===== src/rtl/fifo_rd_packer.sv =====
// Read-side FIFO consumer: packs RATIO consecutive DATA_SIZE entries little-endian
// into one wide word on a valid/ready stream, with flush support for partial words.
module fifo_rd_packer #(
  parameter int DATA_SIZE = 8,
  parameter int RATIO     = 4,
  parameter int CNT_W     = 16
) (
  input  logic                          r_clk,
  input  logic                          r_rst_n,
  input  logic                          empty,
  output logic                          r_en,
  input  logic [DATA_SIZE-1:0]          r_data,
  input  logic                          flush,
  output logic                          out_valid,
  input  logic                          out_ready,
  output logic [DATA_SIZE*RATIO-1:0]    out_data,
  output logic [RATIO-1:0]              out_keep,
  output logic                          out_last,
  output logic [CNT_W-1:0]              word_count
);

  localparam int IW = $clog2(RATIO);
  localparam int FW = IW + 1;
  localparam logic [FW-1:0] FULL = FW'(RATIO);

  logic [FW-1:0]                r_fill;
  logic                         r_inflight;
  logic                         r_flush_pending;
  logic [DATA_SIZE-1:0]         r_lane [RATIO];

  logic                         w_pack_full;
  logic                         w_slot_free;
  logic                         w_xfer;
  logic                         w_flush_go;
  logic                         w_partial;
  logic                         w_load;
  logic [FW-1:0]                w_committed;
  logic [RATIO-1:0]             w_keep;
  logic [DATA_SIZE*RATIO-1:0]   w_word;

  always_comb begin
    w_pack_full = (r_fill == FULL);
    w_slot_free = !out_valid || out_ready;
    w_xfer      = w_pack_full && w_slot_free;
    w_committed = r_fill + FW'(r_inflight);
    // Flush resolves only once the in-flight entry has landed in its lane.
    w_flush_go  = r_flush_pending && !r_inflight && w_slot_free;
    w_partial   = w_flush_go && !w_pack_full && (r_fill != '0);
    w_load      = w_xfer || w_partial;
    r_en        = r_rst_n && !empty && !r_flush_pending &&
                  ((w_committed < FULL) || w_xfer);
    w_keep      = '0;
    w_word      = '0;
    for (int unsigned i = 0; i < RATIO; i++) begin
      w_keep[i] = w_pack_full || (FW'(i) < r_fill);
      w_word[i*DATA_SIZE +: DATA_SIZE] = w_keep[i] ? r_lane[i] : '0;
    end
  end

  always_ff @(posedge r_clk) begin
    if (!r_rst_n) begin
      r_fill          <= '0;
      r_inflight      <= 1'b0;
      r_flush_pending <= 1'b0;
      out_valid       <= 1'b0;
      out_data        <= '0;
      out_keep        <= '0;
      out_last        <= 1'b0;
      word_count      <= '0;
      for (int unsigned i = 0; i < RATIO; i++) begin
        r_lane[i] <= '0;
      end
    end else begin
      r_inflight <= r_en;

      // An entry is never in flight while the pack is full, so the lane index fits.
      if (r_inflight) begin
        r_lane[r_fill[IW-1:0]] <= r_data;
      end

      if (w_load) begin
        r_fill <= '0;
      end else if (r_inflight) begin
        r_fill <= r_fill + FW'(1);
      end

      if (w_flush_go) begin
        r_flush_pending <= 1'b0;
      end else if (flush) begin
        r_flush_pending <= 1'b1;
      end

      if (w_load) begin
        out_valid <= 1'b1;
        out_data  <= w_word;
        out_keep  <= w_keep;
        out_last  <= r_flush_pending;
      end else if (out_ready) begin
        out_valid <= 1'b0;
      end

      if (out_valid && out_ready) begin
        word_count <= word_count + CNT_W'(1);
      end
    end
  end

endmodule


===== config.mk =====
export PLATFORM = ihp-sg13g2
export DESIGN_NAME = fifo_rd_packer
export DESIGN_NICKNAME = d
export VERILOG_FILES = /design/src/rtl/fifo_rd_packer.sv
export SDC_FILE = /design/constraint.sdc
export NUM_CORES = 1
export LEC_CHECK = 0
export BUFFER_PORTS_ARGS = -buffer_cell sg13g2_buf_2
export CAP_MARGIN = 10
export CORE_MARGIN = 22
export CORE_UTILIZATION = 30
export CTS_CLUSTER_DIAMETER = 30
export DETAILED_ROUTE_END_ITERATION = 10
export SETUP_SLACK_MARGIN = 0.4
export SYNTH_ARGS = -nofsm -noshare
export SYNTH_HDL_FRONTEND = slang
export SYNTH_SLANG_ARGS = --single-unit

===== constraint.sdc =====
create_clock -name r_clk -period 1.2 [get_ports r_clk]
set_input_delay 0.18 -clock r_clk [delete_from_list [all_inputs] [get_ports r_clk]]
set_output_delay 0.18 -clock r_clk [all_outputs]
set_load 0.1 [all_outputs]

# == After elaboration in Yosys (flattened, before gate mapping) ==
# Memory sizes are Yosys's and may differ from the RTL's. A register that Yosys moved wholly into a read port is not among the register bits.
# Index checks and enable logic that the tools add are counted.
# word_totals
register_bits,59
ram_bits,32
in_bits,13
output_inout_bits,55
wordCells,59
memories,1
# op_classes
addsub,3
order_cmp,5
eq_ne,1
n_mux,13
n_bitwise,1
reduce_logical,27
# mem_list
memory,depth,word_bits,rd,rd_clocked_by_memory_dff,write_ports,line_no,text
r_lane,4,8,4,1,4,29,logic [DATA_SIZE-1:0] r_lane [RATIO];
# op_table
operator,count
8-bit two-way mux,5
16-bit by 1-bit adder with 16-bit output (second input constant),1
1-bit logical AND,9
8-bit OR reduction,1
1-bit logical OR,7
1-bit two-way mux,7
1-bit zero test,6
1-bit by 3-bit < comparator with 1-bit output (first input constant),2
2-bit by 3-bit < comparator with 1-bit output (first input constant),2
2-bit OR reduction,2
3-bit by 1-bit adder with 3-bit output,1
3-bit by 1-bit adder with 3-bit output (second input constant),1
3-bit equality test (second input constant),1
3-bit < comparator (second input constant),1
3-bit nonzero test,1
2-bit two-way mux,1
2-bit nonzero test,1
1-bit inverter,1

# == Depth between registers and ports, before layout ==
# Gate-level depths: netlist of the first run.
# logic_depth
word_depth,7
mapped_depth,7
mapped_depth_nobuf,4

# == Worst setup path after synthesis of the first run ==
# Ideal clock, no wire load.
# synth_timing
path_type,reg2out
from,register out_valid
to,output r_en
arrival_ns,2.002
t_required_ns,1.020
setup_slack_ns,-0.982
stages_incl_launch_ff,5
path_buffers,0
path_cell_list,dfrbpq_1 > nor2b_1 > o21ai_1 > a21oi_1 > nor4_1
# synth_via
elab_chain_len,5
# synth_rtl
element,line_no,text
from (decl),14,"output logic out_valid,"
from (signal assigned),65,out_valid <= 1'b0;
from (signal assigned),94,out_valid <= 1'b1;
from (signal assigned),99,out_valid <= 1'b0;
1-bit zero test,43,w_slot_free = !out_valid || out_ready;
1-bit logical OR,43,
1-bit logical AND,44,w_xfer = w_pack_full && w_slot_free;
1-bit logical OR,51,((w_committed < FULL) || w_xfer);
1-bit logical AND,50,r_en = r_rst_n && !empty && !r_flush_pending &&
to (decl),11,"output logic r_en,"
# Every way passes these cells.

# == Worst setup path in the final report of the first run ==
# layout_timing
from,register r_fill[1]
to,output r_en
# layout_via
elab_chain_len,4
word_cells_on_any_way,6
cone_classes,add/sub: 1; order compare: 1; eq/ne: 1; reduce/logical: 3
# layout_rtl
element,line_no,text
from (decl),26,logic [FW-1:0] r_fill;
from (signal assigned),84,r_fill <= r_fill + FW'(1);
3-bit by 1-bit adder with 3-bit output or 3-bit equality test (tied branches),"45, 42",
3-bit < comparator or 1-bit logical AND (tied branches),"51, 44",
1-bit logical OR *,51,
1-bit logical AND *,50,
# Mark *: on every way between the ends. The rest lies on a longest branch, timed or not.

==> results.toml, run 1 <==
[run_status]
status = "complete, but fails checks"
violations = "fanout limit, setup timing"

[layout]
finish.instance_area_um2 = 13600
num-nets-final = 711
antennaDiodeCount = 0
synthToLayoutAreaGrowth_pct = 78.0
drive_above_1_share = 0.381

[floorplanning]
start_util = 0.302
die_h_um = 204
core_area_um2 = 25300
die_x_um = 204
ioPinCount = 68
rows = 42
die-area_um2 = 41500
nWellTaps = 0

[global_route]
grt_use_total = 0.0589
grt_pass1_wl_um = 27500
use_metal2 = 0.152
antenna_found_initial = 0
use_metal4 = 0.00150
use_metal3 = 0.0894
top_usage_layer = "Metal2"
grt_pass1_vias = 3999
gr-total-overflow = 0
grt_max_degree = 17

[placement]
dpl_cell_area_um2 = 9220
dp_hpwl_um = 12600
post-place-ws_ns = 0.0147
io_buffers = 67
place.gp.congestion = 0.510

[critical_path]
end_kind = "primary output"
cp.required_ns = 1.02
start_kind = "flop"
cp_max_fo = 5
r2r_setup_slack_ns = -0.07
cp.arrival_ns = 1.13
worstSetupPathType = "flop to primary output"

[sta]
fin_setup_tns_ns = -0.339
max_slew.worst_pin.slew_ns = 0.231
maxSlewViolCount = 0
drv_fanout = 1
hold_viol = 0
max_freq_mhz = 764
rsz0062_at_grt = "true"
setup_slack_ns = -0.109
fin_crit_ns = 1.31
fin_crit_sh = 1.09
setup_viol = 7
skew_ns = 0.0173
whs_ns = 0.0223
slew_headroom = 0.908

[power]
leakagePower_nw = 898
power_w = 0.00770
power.density_nw_per_um2 = 566
vdd_drop_max_v = 0.00420

[clock_network]
clock_sinks = 91
cts_tree = "built"
clk_pin_slew_ns = 0.03
cts-root-buf = "buf_8"
numCtsBuffers = 17
clock_path_buffers = 2
htree_levels = 4
clock_latency_ns = 0.31

[routing]
post_drt_wl_per_cell_um = 26.4
wirelength_um = 18800
ant_nets = 0
drtIter0Drc = 286
viasPerCell = 5.47
routed-via-count = 3888
first_pass_iters = 4
drc = 0

[synthesis]
synth_top_area_frac = 0.583
synth.largest_area_cell = "dfrbpq_1"
post-synth-top-count-cell = "dfrbpq_1"
post_synth_num_cell_types = 29
yosys-top-cells-area = "dfrbpq_1 58%, a21oi_1 7.1%, o21ai_1 6.4%, nand4_1 3.4%, nand3_1 2.8%"
ys_warn_count = 1
yosys_register_bits = 91
syn_avg_cell_area_um2 = 17.9
synth_flop_cell = "dfrbpq_1"
syn_inst = 426
yosysSeqAreaShare = 0.583
syn-cell-area_um2 = 7640
yosys-top-cells-count = "91 x dfrbpq_1, 60 x a21oi_1, 54 x o21ai_1, 29 x nand2_1"

[flow_run]
cap_violations = 0

[worst_hold_path]
hold_class = "input port to flop"
[logic make-up after synthesis]
| kind of cell | synth area share |
|---|---|
| mux | 0.0261 |
| other cells | 0.000950 |
| compound gates | 0.138 |
| xor+xnor | 0.0228 |
| flops | 0.583 |
| buf+inv | 0.0518 |
| simple gates | 0.177 |
[worst paths after layout]
kind	from	endpoint	cells past startpoint
worst max-delay path	r_fill[1]	r_en	5
worst min-delay path	empty	r_inflight	2
worst max register to register	r_fill[0]	out_data[8]	8
worst min register to register	r_lane[2][4]	out_data[20]	2
[area by class of cell]
cell class | instances | area, µm²
clock buffer | 27 | 822
clock inverter | 5 | 27.2
fill | 1313 | 11700
inverter | 15 | 87.1
multi-input combinational | 284 | 3070
sequential | 91 | 4560
tie | 91 | 660
timing repair buffer | 198 | 4380
[metal layers]
metal	vias up	routed length, µm
Metal1	2033	-
Metal2	1764	10700
Metal3	89	7530
Metal4	2	477
Metal5	-	8
[sequential cells by signal, indices dropped and copies added, names as in the netlist]
name,count
out_keep,4
word_count,16
out_data,32
r_inflight,1
r_lane,32
out_last,1
r_fill,3
r_flush_pending,1
out_valid,1
[cell usage in the layout, fill, tap and decap left out]
master and count:
nand2b_1 10, inv_4 1, nor2_2 7, xnor2_1 6, nand3_1 24, dfrbpq_2 58
nor3_2 2, tiehi 91, and2_1 13, a21oi_1 38, a22oi_1 1, buf_1 78
nand3b_1 10, nor2b_2 2, nand2_2 25, a21oi_2 22, and4_2 2, buf_8 34
nand4_1 24, or2_1 2, and4_1 1, inv_1 19, mux2_1 10, o21ai_1 54
dfrbpq_1 33, buf_16 77, mux2_2 1, and2_2 1, nand2b_2 1, a21o_1 1
nor2_1 10, nand2_1 5, nor4_2 2, nor4_1 1, buf_4 2, xor2_1 6
buf_2 34, or3_1 3
[report_power, final]
part	switching [W]	internal [W]	total [W]
combinational	0.000240	0.000221	0.000461
clock	0.000956	0.00210	0.00306
sequential	0.0000192	0.00416	0.00418
[critical path: stages, from the launching register on]
cell,delay (ns)
dfrbpq_2,0.21
nand4_1,0.13
o21ai_1,0.08
a21oi_2,0.06
nor4_2,0.18
buf_16,0.15
[metrics by stage]
step                cells   util
floorplan             516      -
global placement      604  0.364
detailed placement    604  0.364
CTS                   684  0.505
global route          711  0.538
finish                711  0.538
[timing repair]
item | in CTS | in global routing
pin swaps | 27 | 37
gates resized for setup | 289 | 57
endpoints found under the setup margin | 142 | 144
endpoints found under the hold margin | 0 | 0
hold buffers | 0 | 0
setup buffers | 48 | 27
(Power assumes the default switching activity.)
==> inputs of run 2 (changes only) <==
--- a/config.mk
+++ b/config.mk
@@ -11,7 +11,6 @@
 export CORE_UTILIZATION = 30
 export CTS_CLUSTER_DIAMETER = 30
 export DETAILED_ROUTE_END_ITERATION = 10
-export SETUP_SLACK_MARGIN = 0.4
 export SYNTH_ARGS = -nofsm -noshare
 export SYNTH_HDL_FRONTEND = slang
 export SYNTH_SLANG_ARGS = --single-unit
==> run 2 against run 1 <==
Sequential share of layout area is 11 points higher. The flow still finishes with violations (fanout limit, setup timing). Maximum frequency fell by 1.3%. Combinational power down 45%. Final area decreased by 26%. Critical path depth did not move.
==> results.toml, run 2 (synthesis results as in run 1) <==
[run_status]
status = "complete, but fails checks"
violations = "fanout limit, setup timing"

[critical_path]
cpPeakStageDelay_ns = 0.20
slowest_stage = "nor4_2"
crit_chain = "nor2b_2, o21ai_1, a21oi_2, nor4_2, buf_16"
worstSetupPathType = "flop to primary output"
r2r-start = "r_fill[0]"
cp.arrival_ns = 1.15
cp.required_ns = 1.02
crit_buf_inv = 1
rr_endpoint = "out_data[31]"
r2r_cells = 6
crit_path_end = "r_en"
cp-startpoint = "out_valid"
start_kind = "flop"
r2r_setup_slack_ns = 0.04
end_kind = "primary output"
path_depth = 5
cp_max_fo = 2
path_delay_family = "simple AND/OR/NAND/NOR gates"

[placement]
post-place-ws_ns = 0.00873
place.gp.congestion = 0.511
dpl_cell_area_um2 = 9130
io_buffers = 67
dp_hpwl_um = 12300

[sta]
maxSlewViolCount = 0
slew_headroom = 0.865
max_freq_mhz = 754
setup_slack_ns = -0.126
setup_viol = 1
fin_crit_ns = 1.33
max_slew.worst_pin.slew_ns = 0.337
skew_ns = 0.0132
hold_viol = 0
fin_crit_sh = 1.11
rsz0062_at_grt = "true"
drv_fanout = 1

[layout]
final_common_cell = "tiehi"
antennaDiodeCount = 0
synthToLayoutAreaGrowth_pct = 31.2
layout_common_cells = "91 x tiehi, 74 x buf_2, 73 x dfrbpq_1"
fin_util = 0.396
top_regs = "out_data (32), r_lane (32), word_count (16)"
finish.instance_area_um2 = 10000
drive_above_1_share = 0.187
num-nets-final = 642

[routing]
routed-via-count = 3584
post_drt_wl_per_cell_um = 25.1
drtIter0Drc = 178
wirelength_um = 16100
ant_nets = 0
drc = 0
first_pass_iters = 5
viasPerCell = 5.58

[global_route]
grt_pass1_wl_um = 24900
grt_pass1_vias = 3715
grt_max_degree = 17
antenna_found_initial = 0
grt_use_total = 0.0534
gr-total-overflow = 0

[floorplanning]
die-area_um2 = 41500
start_util = 0.302
nWellTaps = 0
die_x_um = 204
core_area_um2 = 25300
die_h_um = 204
rows = 42
ioPinCount = 68

[flow_run]
cap_violations = 0

[power]
leakagePower_nw = 1000
power_w = 0.00750
power.density_nw_per_um2 = 748
vdd_drop_max_v = 0.0121

[clock_network]
clock_path_buffers = 2
numCtsBuffers = 17
clk_pin_slew_ns = 0.03
cts_tree = "built"
htree_levels = 4
clock_sinks = 91
clock_latency_ns = 0.30
cts-root-buf = "buf_8"
hold_buffers = 0

[worst_hold_path]
hold_depth = 2
hold_class = "input port to flop"
## run 2: area by class of cell
type                    count  area (µm²)
clock inverters             5        27.2
fillers                  1600       15300
clock buffers              27         822
repair buffers            129        1140
multi-input cells         284        2810
tie cells                  91         660
inverters                  15        81.6
flip-flops and latches     91        4490
## run 2: per-stage QoR
stage          hold slack (ns)  TNS (ns)  instances
6_report                0.0365    -0.126        642
3_5_place_dp             0.292         0        606
4_1_cts                 0.0278    -0.174        639
5_1_grt                 0.0338    -0.378        642
3_3_place_gp             0.290         0        606
2_1_floorplan            0.240    -0.300        516
## run 2: how the worst min path moves through the flow
| stage | start | to | slack (ns) |
|---|---|---|---|
| final | empty | r_inflight | 0.04 |
| after CTS | empty | r_inflight | 0.03 |
| after floorplan | empty | r_inflight | 0.24 |
| after global placement | out_data[20] | out_data[20] | 0.29 |
| after global routing | empty | r_inflight | 0.03 |
| after detailed placement | r_lane[0][4] | out_data[4] | 0.29 |
## run 2: what timing repair did
item                       4_1_cts  5_1_grt
gates resized for setup          6        4
gates cloned                     0        0
pin swaps                        3        1
setup endpoints to repair        1       13
setup buffers                    1        3
## run 2: per-layer routing
| metal | GRT usage | wire length (µm) |
|---|---|---|
| Metal5 | 0 | 26 |
| Metal4 | 0 | 427 |
| Metal2 | 0.140 | 9050 |
| Metal3 | 0.0800 | 6600 |
## run 2: where the power goes
group / internal [W] / switching, W / total [W]
Clock: 0.00210 / 0.000979 / 0.00308
Sequential: 0.00415 / 0.0000160 / 0.00417
Combinational: 0.0000714 / 0.000182 / 0.000253
Total: 0.00632 / 0.00118 / 0.00750
==> inputs of run 3 (changes only) <==
--- a/config.mk
+++ b/config.mk
@@ -10,6 +10,7 @@
 export CORE_MARGIN = 22
 export CORE_UTILIZATION = 30
 export CTS_CLUSTER_DIAMETER = 30
+export CTS_CLUSTER_SIZE = 8
 export DETAILED_ROUTE_END_ITERATION = 10
 export SYNTH_ARGS = -nofsm -noshare
 export SYNTH_HDL_FRONTEND = slang
==> constraint.sdc (replaced) <==
create_clock -name r_clk -period 1.2 [get_ports r_clk]
set_input_delay 0.18 -clock r_clk [delete_from_list [all_inputs] [get_ports r_clk]]
set_output_delay 0.18 -clock r_clk [all_outputs]
set_load 0.02 [all_outputs]
==> run 3 against run 2 <==
Non-clock buffer count increased by 17. Critical endpoint unchanged. Cell count up 1.1%. Flip-flop and latch count did not move. Clock power fell by 5%. Largest power group unchanged. The run still ends with fanout limit, setup timing unresolved. Critical path depth increased by 1. Core utilization increased by 0.39 points. Global-route usage about the same.
==> results.toml, run 3 (synthesis results as in run 1) <==
[sta]
max_freq_mhz = 800
fin_crit_sh = 1.04
hold_viol = 0
skew_ns = 0.00378
setup_slack_ns = -0.0500
maxSlewViolCount = 0
slew_headroom = 0.872
drv_fanout = 1
max_slew.worst_pin.slew_ns = 0.321
fin_crit_ns = 1.25
setup_viol = 2
rsz0062_at_grt = "true"

[power]
p_int_w = 0.00624
vdd_drop_max_v = 0.0283
p_clk_frac = 0.399
p_seq_frac = 0.567
power.density_nw_per_um2 = 724
p_switching_w = 0.00110
combPwrFrac = 0.033
switching_share = 0.149
leakagePower_nw = 993

[critical_path]
end_kind = "primary output"
worstSetupPathType = "flop to primary output"
start_kind = "flop"
r2r_cells = 12
r2r-start = "r_fill[1]"
r2r_setup_slack_ns = 0
cp.arrival_ns = 1.07
crit_chain = "buf_8, nand4_1, o21ai_1, a21oi_2, nor4_2, buf_2"
cpPeakStageDelay_ns = 0.19
cp.required_ns = 1.02
slowest_stage = "dfrbpq_2"
rr_endpoint = "r_inflight"
cp_max_fo = 5

[global_route]
gr-total-overflow = 0
antenna_found_initial = 0
top_usage_layer = "Metal2"
grt_use_total = 0.0531
grt_pass1_vias = 3731
grt_max_degree = 17
use_metal2 = 0.132
use_metal4 = 0.00139
use_metal3 = 0.0842
grt_pass1_wl_um = 25000

[clock_network]
cts_tree = "built"
clock_sinks = 91
clock_latency_ns = 0.30
clk_pin_slew_ns = 0.03
hold_buffers = 0
numCtsBuffers = 17
htree_levels = 4
cts-root-buf = "buf_8"
clock_path_buffers = 2

[layout]
antennaDiodeCount = 0
final_common_cell = "tiehi"
finish.instance_area_um2 = 10100
drive_above_1_share = 0.188
synthToLayoutAreaGrowth_pct = 32.5
fin_util = 0.400
n_fill_cell = 1609
num-nets-final = 659
layout_common_cells = "91 x tiehi, 86 x dfrbpq_1, 84 x buf_2"
top_regs = "out_data (32), r_lane (32), word_count (16)"

[placement]
io_buffers = 67
place.gp.congestion = 0.520
dp_hpwl_um = 12600
dpl_cell_area_um2 = 9100

[worst_hold_path]
worstHoldStart = "empty"
hold_depth = 2
hold_class = "input port to flop"
hold-path-endpoint = "r_inflight"

[routing]
viasPerCell = 5.51
routed-via-count = 3573
ant_nets = 0
wirelength_um = 16000
first_pass_iters = 4
drtIter0Drc = 148
drc = 0
post_drt_wl_per_cell_um = 24.7

[floorplanning]
die-area_um2 = 41500
core_area_um2 = 25300
nWellTaps = 0
rows = 42
start_util = 0.302
die_h_um = 204
die_x_um = 204
ioPinCount = 68

[run_status]
violations = "fanout limit, setup timing"
status = "complete, but fails checks"

[flow_run]
cap_violations = 0
[run 3: power groups by stage]
stage	registers (W)	logic [W]	clock network (W)
6_report	0.00416	0.000244	0.00293
5_1_grt	0.00416	0.000272	0.00310
4_1_cts	0.00416	0.000232	0.00299
3_5_place_dp	0.00420	0.000214	0
3_3_place_gp	0.00420	0.000210	0
2_1_floorplan	0.00420	0.000131	0
[run 3: critical path: cells and delay by family (launching register included)]
family / cells / cell delay, ns
AO/OA/AOI/OAI: 2 / 0.14
buffers and inverters: 2 / 0.22
flip-flops: 1 / 0.19
AND/OR/NAND/NOR: 2 / 0.24
[run 3: how the worst max path moves through the flow]
stage | startpoint | to | slack (ns) | depth (start not counted)
after floorplan | word_count[0] | word_count[8] | 0.12 | 6
after global placement | out_valid | out_data[14] | 0.08 | 5
after detailed placement | out_valid | out_data[31] | 0.008 | 5
after CTS | r_inflight | r_en | -0.07 | 6
after global routing | r_fill[1] | r_en | -0.12 | 6
final | r_fill[1] | r_en | -0.05 | 6
[run 3: cell type report]
| cell class | instances | area (µm²) | area share |
|---|---|---|---|
| Inverter | 15 | 81.6 | 0.00806 |
| Tie cell | 91 | 660 | 0.0652 |
| Clock buffer | 17 | 749 | 0.0740 |
| Timing Repair Buffer | 146 | 1320 | 0.131 |
| Sequential cell | 91 | 4470 | 0.441 |
| Clock inverter | 5 | 27.2 | 0.00269 |
| Multi-Input combinational cell | 284 | 2820 | 0.278 |
[run 3: timing repair]
action                                 in CTS  in global routing
endpoints found under the hold margin       0                  0
gates resized for setup                    14                  7
setup endpoints to repair                   2                 15
setup buffers                              16                  5
pin swaps                                   4                  6
[run 3: per-stage QoR]
stage	TNS [ns]	std cells	setup WS, ns	power, W	hold slack (ns)
floorplan	0	516	0.120	0.00433	0.240
CTS	-0.0820	645	-0.0719	0.00738	0.00436
global placement	0	607	0.0820	0.00441	0.277
global route	-0.172	649	-0.117	0.00754	0.00451
detailed placement	0	607	0.00752	0.00441	0.287
finish	-0.0506	649	-0.0500	0.00733	0.0218
[run 3: layer usage]
layer   up-vias  wire, µm
Metal1     1917         -
Metal2     1588      8660
Metal3       68      6980
Metal4        0       404
Metal5        -         0
